File: config.mk
export PLATFORM = asap7
export DESIGN_NAME = instr_sched
export DESIGN_NICKNAME = d
export VERILOG_FILES = /design/src/rtl/instr_sched.sv
export SDC_FILE = /design/constraint.sdc
export NUM_CORES = 1
export LEC_CHECK = 0
export BUFFER_PORTS_ARGS = -buffer_cell BUFx2_ASAP7_75t_R
export CORE_MARGIN = 1
export CORE_UTILIZATION = 55
export CORNER = TC
export DETAILED_ROUTE_END_ITERATION = 7
export PLACE_DENSITY_LB_ADDON = 0.2
export SLEW_MARGIN = 30
export SYNTH_ARGS = -nofsm -noshare
export SYNTH_HDL_FRONTEND = slang
export SYNTH_SLANG_ARGS = --single-unit
File: constraint.sdc
# times in ps, capacitances in fF
create_clock -name clk -period 1105 [get_ports clk]
set_input_delay 110.5 -clock clk [delete_from_list [all_inputs] [get_ports clk]]
set_output_delay 110.5 -clock clk [all_outputs]
set_load 5 [all_outputs]
File: src/rtl/instr_sched.sv
// instr_sched: fetches tagged descriptor words, issues them to the datapath, counts layers; INSTR_SCHED_PERF_EN adds an ISSUE+RUN cycle counter.
module instr_sched #(
    parameter int AXIS_DATA_WIDTH = 64,
    parameter int INSTR_WORDS     = 8
) (
    input  logic                                   clk,
    input  logic                                   rst_n,
    input  logic [31:0]                            scalar,
    input  logic                                   s_axis_instr_tvalid,
    output logic                                   s_axis_instr_tready,
    input  logic [AXIS_DATA_WIDTH-1:0]             s_axis_instr_tdata,
    output logic                                   cfg_valid,
    input  logic                                   cfg_ready,
    output logic [AXIS_DATA_WIDTH*INSTR_WORDS-1:0] cfg_data,
    input  logic                                   layer_done,
    output logic [1:0][31:0]                       status
);
    localparam int IW = $clog2(INSTR_WORDS);
    localparam logic [2:0] IDLE  = 3'd0;
    localparam logic [2:0] FETCH = 3'd1;
    localparam logic [2:0] ISSUE = 3'd2;
    localparam logic [2:0] RUN   = 3'd3;
    localparam logic [2:0] DONE  = 3'd4;
    localparam logic [2:0] ERR   = 3'd5;
    logic [2:0]    state;
    logic [IW-1:0] idx;
    logic [31:0]   count;
    logic [31:0]   count_nx;
    logic [15:0]   perf;
    logic          accept;
    logic          tag_ok;
    logic          last;
    logic          fetch_done;
    assign accept     = s_axis_instr_tvalid && state == FETCH;
    assign tag_ok     = s_axis_instr_tdata[AXIS_DATA_WIDTH-1 -: 4] == 4'(4'h8 + 4'(idx));
    assign last       = idx == IW'(INSTR_WORDS - 1);
    assign fetch_done = accept && tag_ok && last;
    assign count_nx   = count + 32'd1;
    assign s_axis_instr_tready = state == FETCH;
    assign cfg_valid  = state == ISSUE;
    assign status[0]  = count;
    assign status[1]  = {perf, 8'h00, 3'(idx), state == DONE, state == ERR, state};
    always_ff @(posedge clk or negedge rst_n) begin
        if (!rst_n) begin
            state    <= IDLE;
            idx      <= '0;
            count    <= '0;
            cfg_data <= '0;
        end else begin
            case (state)
                IDLE: begin
                    state <= FETCH;
                    idx   <= '0;
                end
                FETCH: if (accept) begin
                    if (!tag_ok) state <= ERR;
                    else begin
                        cfg_data[idx*AXIS_DATA_WIDTH +: AXIS_DATA_WIDTH] <= s_axis_instr_tdata;
                        idx   <= last ? '0 : idx + 1'b1;
                        state <= last ? ISSUE : FETCH;
                    end
                end
                ISSUE: if (cfg_ready) state <= RUN;
                RUN: if (layer_done) begin
                    count <= count_nx;
                    idx   <= '0;
                    state <= (scalar != 32'd0 && count_nx == scalar) ? DONE : FETCH;
                end
                default: ;
            endcase
        end
    end
`ifdef INSTR_SCHED_PERF_EN
    always_ff @(posedge clk or negedge rst_n) begin
        if (!rst_n) perf <= '0;
        else if (fetch_done) perf <= '0;
        else if ((state == ISSUE || state == RUN) && perf != 16'hFFFF) perf <= perf + 16'd1;
    end
`else
    assign perf = '0;
`endif
endmodule

* Yosys cells after proc, flatten, opt, wreduce, memory -nomap -nowiden *
Cells that the tools add are included.

operators by class
  add/subtract/negate cells = 4
  equal/unequal tests = 12
  shifts and indexed selects = 2
  muxes and demuxes = 13
  reduce and logical (&&, ||, !) cells = 10

operator list
  kind                         number
  $bwmux W512                  1
  $shift A64 B34 Y512 const A  1
  $shiftx A64 B34 Y512         1
  $neg A9 Y34                  1
  $add A32 B1 Y32 const B      1
  $eq A32 B32 Y1               1
  $reduce_bool A32 Y1          1
  $mux W3                      9
  $pmux W3 S4                  1
  $eq A3 B3 Y1 const B         3
  $pmux W3 S3                  1
  $reduce_and A4 Y1            2
  $eq A3 B2 Y1 const B         2
  $ne A2 B1 Y1 const B         3
  $add A4 B3 Y4 const A        1
  $eq A4 B4 Y1                 1
  $reduce_bool A4 Y1           1
  $add A3 B1 Y3 const B        1
  $eq A3 B1 Y1 const B         1
  $logic_not A3 Y1             1
  $reduce_and A3 Y1            1
  $reduce_bool A3 Y1           1
  $logic_and A1 B1 Y1          2
  $mux W2                      1
  2 further kinds              2

word-level totals
  register bits after elaboration = 550
  bits of input ports = 101
  logic and storage cells = 45

* Logic depth before layout (Yosys ltp) *
Gate-level depths: netlist (run 1).

  depth after elaboration = 6
  gate-level depth with buffers = 12

* Least setup slack after synthesis (run 1) *
Ideal clock, no wire load.

  kind = reg2reg
  from = reg count[1]
  to = reg state[2]
  library setup time = 18.7 ps
  arrival = 392.3 ps
  setup slack = 694.0 ps
  stages on the path, launching flop included = 12
  path through = DFFASRHQNx1 > OR4x1 > BUFx6f > OR3x1 > BUFx6f > BUFx12f > OA211x2 > AOI21x1 > AND5x1 > AND5x2 > AO32x1 > AO21x2

on the way
  cells in the longest elaborated chain, start to end = 6

ends and longest elaborated chain
  item                    RTL line  text
  start, declared         27        logic [31:0] count;
  start signal, assigned  65        count <= count_nx;
  $add A32 B1 Y32         38        assign count_nx = count + 32'd1;
  $eq A32 B32 Y1          67        state <= (scalar != 32'd0 && count_nx == scalar) ? DONE : FETCH;
  $logic_and A1 B1 Y1     67
  $mux W3                 67
  $mux W3                 64        RUN: if (layer_done) begin
  $pmux W3 S4             50        case (state)
  end signal, assigned    60        state <= last ? ISSUE : FETCH;
  end signal, assigned    67
  end, declared           25        logic [2:0] state;

No other way between the ends. The select of a mux whose other input is x is not followed.
A chain may end at the register's enable or synchronous reset.

* Worst setup path in the final report (run 1) *
  from = reg idx[0]
  to = reg cfg_data[394]

on the way
  cells in the longest elaborated chain, start to end = 3
  elaborated cells between the ends (all ways) = 7

ends and longest elaborated chain
  item                                                     RTL line  text
  start, declared                                          26        logic [IW-1:0] idx;
  start signal, assigned                                   59        idx <= last ? '0 : idx + 1'b1;
  $neg A9 Y34 / $add A4 B3 Y4 (equally long branches)      58, 35
  $shiftx A64 B34 Y512, or another cell as far along       58        cfg_data[idx*AXIS_DATA_WIDTH +: AXIS_DATA_WIDTH] <= s_axis_instr_tdata;
  $bwmux W512 / $reduce_and A3 Y1 (equally long branches)  -
  end signal, assigned by index                            58
  end, declared                                            14        output logic [AXIS_DATA_WIDTH*INSTR_WORDS-1:0] cfg_data,

Parallel ways exist; a longest one is shown, timed or not.

==> results of run 1 <==
## stage by stage
step | util | power, mW
6_report | 0.684 | 1.40
5_1_grt | 0.684 | 1.43
4_1_cts | 0.678 | 1.40
3_5_place_dp | 0.659 | 0.992
3_3_place_gp | 0.659 | 0.988
2_1_floorplan | - | 0.880
## state kept, by name, summed over array words and instances (netlist names)
| signal | count |
|---|---|
| count | 32 |
| cfg_data | 512 |
| idx | 3 |
| state | 3 |
## power by group through the flow
stage,Combinational [mW],Sequential [mW],Clock (mW)
detailed placement,0.383,0.609,0
floorplan,0.288,0.593,0
global route,0.402,0.600,0.432
finish,0.388,0.598,0.415
CTS,0.384,0.597,0.416
global placement,0.381,0.607,0
## worst max-delay path, stage by stage (launching register included)
cell and delay [ps]:
DFFASRHQNx1 98, XOR2x2 49, NAND2x1 13, NOR3x1 18, AND3x1 47, AND2x2 34, AND3x1 88, BUFx3 75
AND2x2 38, AO21x1 17
## synth_stat cells, types with 4 or more instances
cell type | n | area (µm²)
DFFASRHQNx1 | 550 | 208
BUFx2 | 145 | 10.6
OR5x1 | 11 | 1.28
AND4x1 | 4 | 0.408
BUFx6f | 4 | 0.583
NOR2x1 | 326 | 28.5
XOR2x2 | 14 | 2.25
AND3x1 | 22 | 1.92
AO21x1 | 498 | 43.6
OR2x2 | 25 | 2.19
OR4x1 | 23 | 2.35
XNOR2x2 | 38 | 6.09
OA21x2 | 14 | 1.43
AOI21x1 | 9 | 1.05
NAND2x1 | 14 | 1.22
INVx1 | 556 | 24.3
OAI21x1 | 13 | 1.52
OA211x2 | 9 | 1.05
OR3x1 | 31 | 2.71
AND2x2 | 196 | 17.1
BUFx3 | 5 | 0.437
## final cells by class
cell class / count / area, µm²
Clock buffer: 42 / 10.9
Clock inverter: 10 / 1.36
Fill cell: 3379 / 208
Inverter: 558 / 24.5
Multi-Input combinational cell: 1276 / 119
Sequential cell: 550 / 208
Tap cell: 238 / 6.94
Tie cell: 574 / 25.1
Timing Repair Buffer: 690 / 54.4
## cells by family (layout without fill, tap and decap cells)
group | count (synthesis) | count (layout) | share of synthesized area
buf+inv | 715 | 1300 | 0.101
other cells | 2 | 574 | 0.000240
xor+xnor | 53 | 53 | 0.0234
flops | 550 | 550 | 0.572
compound gates | 558 | 558 | 0.140
simple gates | 665 | 665 | 0.164
## timing repair
item                                   4_1_cts  5_1_grt
endpoints found under the hold margin        0        2
hold buffers                                 0        1
setup buffers                                0        0
## path summary, 6_finish.rpt
| kind | start | end | slack [ps] | cells past startpoint |
|---|---|---|---|---|
| max | idx[0]$_DFFE_PN0P_ | cfg_data[394]$_DFFE_PN0P_ | 581 | 9 |
| min | rst_n | cfg_data[83]$_DFFE_PN0P_ | 20 | 2 |
| max reg2reg | idx[0]$_DFFE_PN0P_ | cfg_data[394]$_DFFE_PN0P_ | 581 | 9 |
| min reg2reg | cfg_data[445]$_DFFE_PN0P_ | cfg_data[445]$_DFFE_PN0P_ | 56 | 1 |
| max in group asynchronous | rst_n | cfg_data[52]$_DFFE_PN0P_ | 793 | 6 |
| min in group clk | s_axis_instr_tvalid | state[1]$_DFFE_PN0P_ | 40 | 3 |
## per-layer routing
| metal | share of wire | routed length [µm] | vias up | global-route usage |
|---|---|---|---|---|
| M1 | - | - | 9375 | - |
| M2 | 0.31 | 2930 | 14600 | 0.334 |
| M3 | 0.47 | 4520 | 2572 | 0.290 |
| M4 | 0.18 | 1720 | 474 | 0.0614 |
| M5 | 0.042 | 401 | 6 | 0.0299 |
| M6 | 0.00052 | 5 | 0 | 0 |
| M7 | 0 | 0 | - | 0 |
==> summary.md, run 1 <==
| Metric | Value |
|---|---|
| Synthesized flop and latch total | `550` |
| Share of layout cells above drive strength 1 | `0.284` |
| Starting Density | `0.553` |
| CP required | `1187 ps` |
| Fmax | `1.91 GHz` |
| Post-Place Worst Slack | `577 ps` |
| Internal power | `900 µW` |
| Die area | `770 µm²` |
| Most frequent cells in the layout | `BUFx2 (658), INVx1 (556), DFFASRHQNx1 (550), TIEHIx1 (550), AO21x1 (498)` |
| Chip Height | `27.7 µm` |
| Setup violations, final | `0` |
| Fin. Hold Viols | `0` |
| WS Path Type | `flip-flop to flip-flop` |
| Commonest non-fill, non-tap cell in the layout | `BUFx2` |
| CP arrival | `606 ps` |
| Max FO, Critical Path | `39` |
| DRT antenna net count | `0` |
| Synth Warn # | `1` |
| Synth-to-layout area growth | `23.7%` |
| GR Util All Layers | `0.145` |
| Max clock buf depth | `3` |
| Die W | `27.7 µm` |
| P_sw | `500 µW` |
| Post-route cell area | `451 µm²` |
| Prevailing post-synth register cell | `DFFASRHQNx1` |
| Final Cycle Share | `0.474` |
| Post-synthesis sequential area ratio | `0.572` |
| DP Wirelength | `7.05 mm` |
| Number of global-route vias before repair | `24300` |
| Crit path time final | `524 ps` |
| CTS tree | `done` |
| Post-Syn Instances | `2543` |
| Placer's final routability congestion estimate | `0.610` |
| Routed wire length | `9.58 mm` |
| Clock sinks | `550` |
| Via count | `27000` |
| CTS resizes | `0` |
| Sequential cell fraction of total power | `0.427` |
| Drt first pass iters | `4` |
| Run status | `completed` |
| Max-slew violations | `0` |
| Clock transition at path regs | `18 ps` |
| Cell Area, Synth | `365 µm²` |
| Avg Inst Size Synth | `0.143 µm²` |
| Switching share of power | `0.357` |
| Pin count of the biggest net entering global routing | `109` |
| Clk_skew | `11.4 ps` |
| Cell count after placement | `3875` |
| Logic pwr share | `0.277` |
| PnR worst setup slack | `581 ps` |
| Routed WL per cell | `2.43 µm` |
| Core area | `659 µm²` |
| Worst setup SP type | `flip-flop` |
| Netlist cell types | `46` |
| # H-tree levels | `1` |
| Leakage power | `385 nW` |
| Peak supply drop | `0.00176 V` |
| FP Rows | `95` |
| Vias per inst | `6.87` |
| Clk pwr share | `0.296` |
| Residual DRC | `0` |
| I/O pins | `679` |
| Diode count | `0` |
| Slew Limit Headroom | `0.320` |
| Ys async rst share | `1.00` |
| I/O Buffers | `654` |
| CP Capture Type | `flip-flop` |
| Final std cells w/o fill | `3938` |
| DR iter-0 viols | `716` |
| Min Hold Slack | `19.6 ps` |
| CTS root buffer | `BUFx8` |
| Nets | `3780` |
| Worst-skew pair later-pin latency | `103 ps` |
| Placement Cell Area | `435 µm²` |
| RSZ-0062 raised after global routing | `false` |
| PD cells | `3100 nW/µm²` |
| Global-route wire length before repair | `14.1 mm` |
| GRT overflow | `0` |
| Setup TNS Final | `0 ps` |
| Tightest Pin Transition | `218 ps` |
| Hold Path Class | `input port to async pin` |
| CTS buffer count | `29` |
| Max Cap Violations | `0` |
Power figures use the tool's default switching activity.
==> run 2, diff against run 1 <==
--- a/config.mk
+++ b/config.mk
@@ -7,7 +7,7 @@
 export LEC_CHECK = 0
 export BUFFER_PORTS_ARGS = -buffer_cell BUFx2_ASAP7_75t_R
 export CORE_MARGIN = 1
-export CORE_UTILIZATION = 55
+export CORE_UTILIZATION = 50
 export CORNER = TC
 export DETAILED_ROUTE_END_ITERATION = 7
 export PLACE_DENSITY_LB_ADDON = 0.2
==> constraint.sdc (replaced) <==
# times in ps, capacitances in fF
create_clock -name clk -period 440 [get_ports clk]
set_input_delay 44 -clock clk [delete_from_list [all_inputs] [get_ports clk]]
set_output_delay 44 -clock clk [all_outputs]
set_load 5 [all_outputs]
==> summary.md, run 2 (same netlist as run 1, synthesis figures left out) <==
| Metric | Value |
|---|---|
| Peak supply drop | `0.00545 V (+210%)` |
| CP required | `526 ps (-661 ps)` |
| Residual DRC | `0 (unchanged)` |
| Biggest regs | `cfg_data (512), count (32)` |
| PD cells | `7710 nW/µm² (+150%)` |
| Worst path max stage delay | `75 ps (-23 ps)` |
| Most frequent cells in the layout | `BUFx2 (845), INVx1 (556), DFFASRHQNx1 (550), TIEHIx1 (550), AO21x1 (498)` |
| Max reg flops | `512 (unchanged)` |
| Number of global-route vias before repair | `24800 (+2.1%)` |
| Clk_skew | `13.4 ps (+2.01 ps)` |
| Nets | `4008 (+6.0%)` |
| Final Cycle Share | `0.976 (+0.502)` |
| WS Path Type | `flip-flop to flip-flop` |
| Fmax | `2.33 GHz (+22%)` |
| M4 wire len | `1.74 mm (+0.87%)` |
| Fin. Hold Viols | `0 (unchanged)` |
| FP Rows | `99 (+4.2%)` |
| CTS buffer count | `30 (+3.4%)` |
| Post-route cell area | `467 µm² (+3.6%)` |
| DRT M2 WL | `3.28 mm (+12%)` |
| Drt first pass iters | `4 (unchanged)` |
| CTS root buffer | `BUFx8` |
| Delay-heaviest family, CP | `simple AND/OR/NAND/NOR gates` |
| Via count | `27900 (+3.0%)` |
| Tightest Pin Transition | `199 ps (-18.4 ps)` |
| WL M3 | `4.65 mm (+2.9%)` |
| I/O Buffers | `654 (unchanged)` |
| # H-tree levels | `1 (unchanged)` |
| Worst setup SP type | `flip-flop` |
| Commonest non-fill, non-tap cell in the layout | `BUFx2` |
| Max FO, Critical Path | `14 (-64%)` |
| Die W | `29.0 µm (+4.5%)` |
| Crit-path cells | `OR4x2, OR3x1, BUFx3, OR3x1, AO32x1, AOI21x1, AND4x1, AO32x1, AO21x2` |
| Share of layout cells above drive strength 1 | `0.326 (+0.0418)` |
| CTS tree | `done` |
| GR Util All Layers | `0.142 (-0.00284)` |
| Clock sinks | `550 (unchanged)` |
| Slew Limit Headroom | `0.377 (+0.0576)` |
| Leakage power | `403 nW (+4.7%)` |
| Chip Height | `29.0 µm (+4.5%)` |
| CP arrival | `515 ps (-91 ps)` |
| RSZ-0062 raised after global routing | `true` |
| DP Wirelength | `7.13 mm (+1.1%)` |
| CP Capture Type | `flip-flop` |
| Crit path time final | `429 ps (-94.3 ps)` |
| Critical-path top delay cell | `OR3x1` |
| Max-slew violations | `0 (unchanged)` |
| Final core occ | `0.649 (-0.0351)` |
| Routed wire length | `10.2 mm (+6.2%)` |
| DRT antenna net count | `0 (unchanged)` |
| Max clock buf depth | `3 (unchanged)` |
| Run status | `completed` |
| Starting Density | `0.506 (-0.0468)` |
| Die area | `841 µm² (+9.3%)` |
| Clock transition at path regs | `19 ps (about the same)` |
| Max Cap Violations | `0 (unchanged)` |
| Placement Cell Area | `441 µm² (+1.4%)` |
| DR iter-0 viols | `719 (+0.42%)` |
| Post-Place Worst Slack | `21.3 ps (-556 ps)` |
| Routed WL per cell | `2.44 µm (+0.15%)` |
| Synth-to-layout area growth | `28.2%` |
| Worst-skew pair later-pin latency | `105 ps (+2 ps)` |
| Hold Path Class | `input port to flip-flop` |
| Setup violations, final | `0 (unchanged)` |
| Core area | `720 µm² (+9.2%)` |
| Vias per inst | `6.67 (-2.9%)` |
| GRT overflow | `0 (unchanged)` |
| I/O pins | `679 (unchanged)` |
| Most flops, register | `cfg_data` |
| Diode count | `0 (unchanged)` |
| Global-route wire length before repair | `14.8 mm (+5.6%)` |
| PnR worst setup slack | `10.7 ps (-571 ps)` |
| Pin count of the biggest net entering global routing | `85 (-22%)` |
| Placer's final routability congestion estimate | `0.584 (-4.3%)` |
| Power consumption | `3.60 mW (+160%)` |
| CP bufs+invs | `1 (unchanged)` |
-- run 2: path summary, 6_finish.rpt --
check,startpoint,to,slack [ps],cells past startpoint
setup reg to reg,count[7]$_DFFE_PN0P_,state[2]$_DFFE_PN0P_,11,9
setup / recovery,count[7]$_DFFE_PN0P_,state[2]$_DFFE_PN0P_,11,9
hold reg to reg,cfg_data[447]$_DFFE_PN0P_,cfg_data[447]$_DFFE_PN0P_,56,1
min in group asynchronous,rst_n,idx[0]$_DFFE_PN0P_,7,5
hold / removal,s_axis_instr_tvalid,idx[0]$_DFFE_PN0P_,5,5
max in group asynchronous,rst_n,cfg_data[132]$_DFFE_PN0P_,319,6
-- run 2: per-stage QoR --
step,hold WS [ps],setup TNS (ps),instances
CTS,0.00853,0,4174
finish,5.45,0,4176
floorplan,22.8,0,3115
detailed placement,56.4,0,3934
global placement,56.2,0,3934
global route,3.65,-0.842,4176
-- run 2: metal layers --
| metal | up-vias | GRT usage | share of wire |
|---|---|---|---|
| M1 | 9832 | - | - |
| M2 | 15000 | 0.333 | 0.32 |
| M3 | 2502 | 0.275 | 0.46 |
| M4 | 477 | 0.0597 | 0.17 |
| M5 | 8 | 0.0355 | 0.049 |
| M6 | 0 | 0 | 0 |
| M7 | - | 0 | 0 |
-- run 2: repair_timing --
item	4_1_cts	5_1_grt
setup buffers	0	0
hold endpoints to repair	586	6
hold buffers	187	2
endpoints found under the setup margin	0	10
-- run 2: power breakdown --
group / internal (mW) / leakage [nW] / switching (mW)
combinational: 0.412 / 286 / 0.655
clock: 0.551 / 18.5 / 0.518
sequential: 1.36 / 99.1 / 0.108
-- run 2: final cells by class --
cell class,instances,area (µm²)
fill,3844,253
sequential,550,208
multi-input combinational,1276,119
timing repair buffer,917,70.3
tie,574,25.1
inverter,558,24.5
clock buffer,44,11.4
tap,248,7.23
clock inverter,9,0.948
-- run 2: worst reg2reg max path, delay by kind of cell (launching register included) --
family	cells	stage delay, ps
simple gates	4	203
compound gates	4	99
flops	1	63
buf+inv	1	46
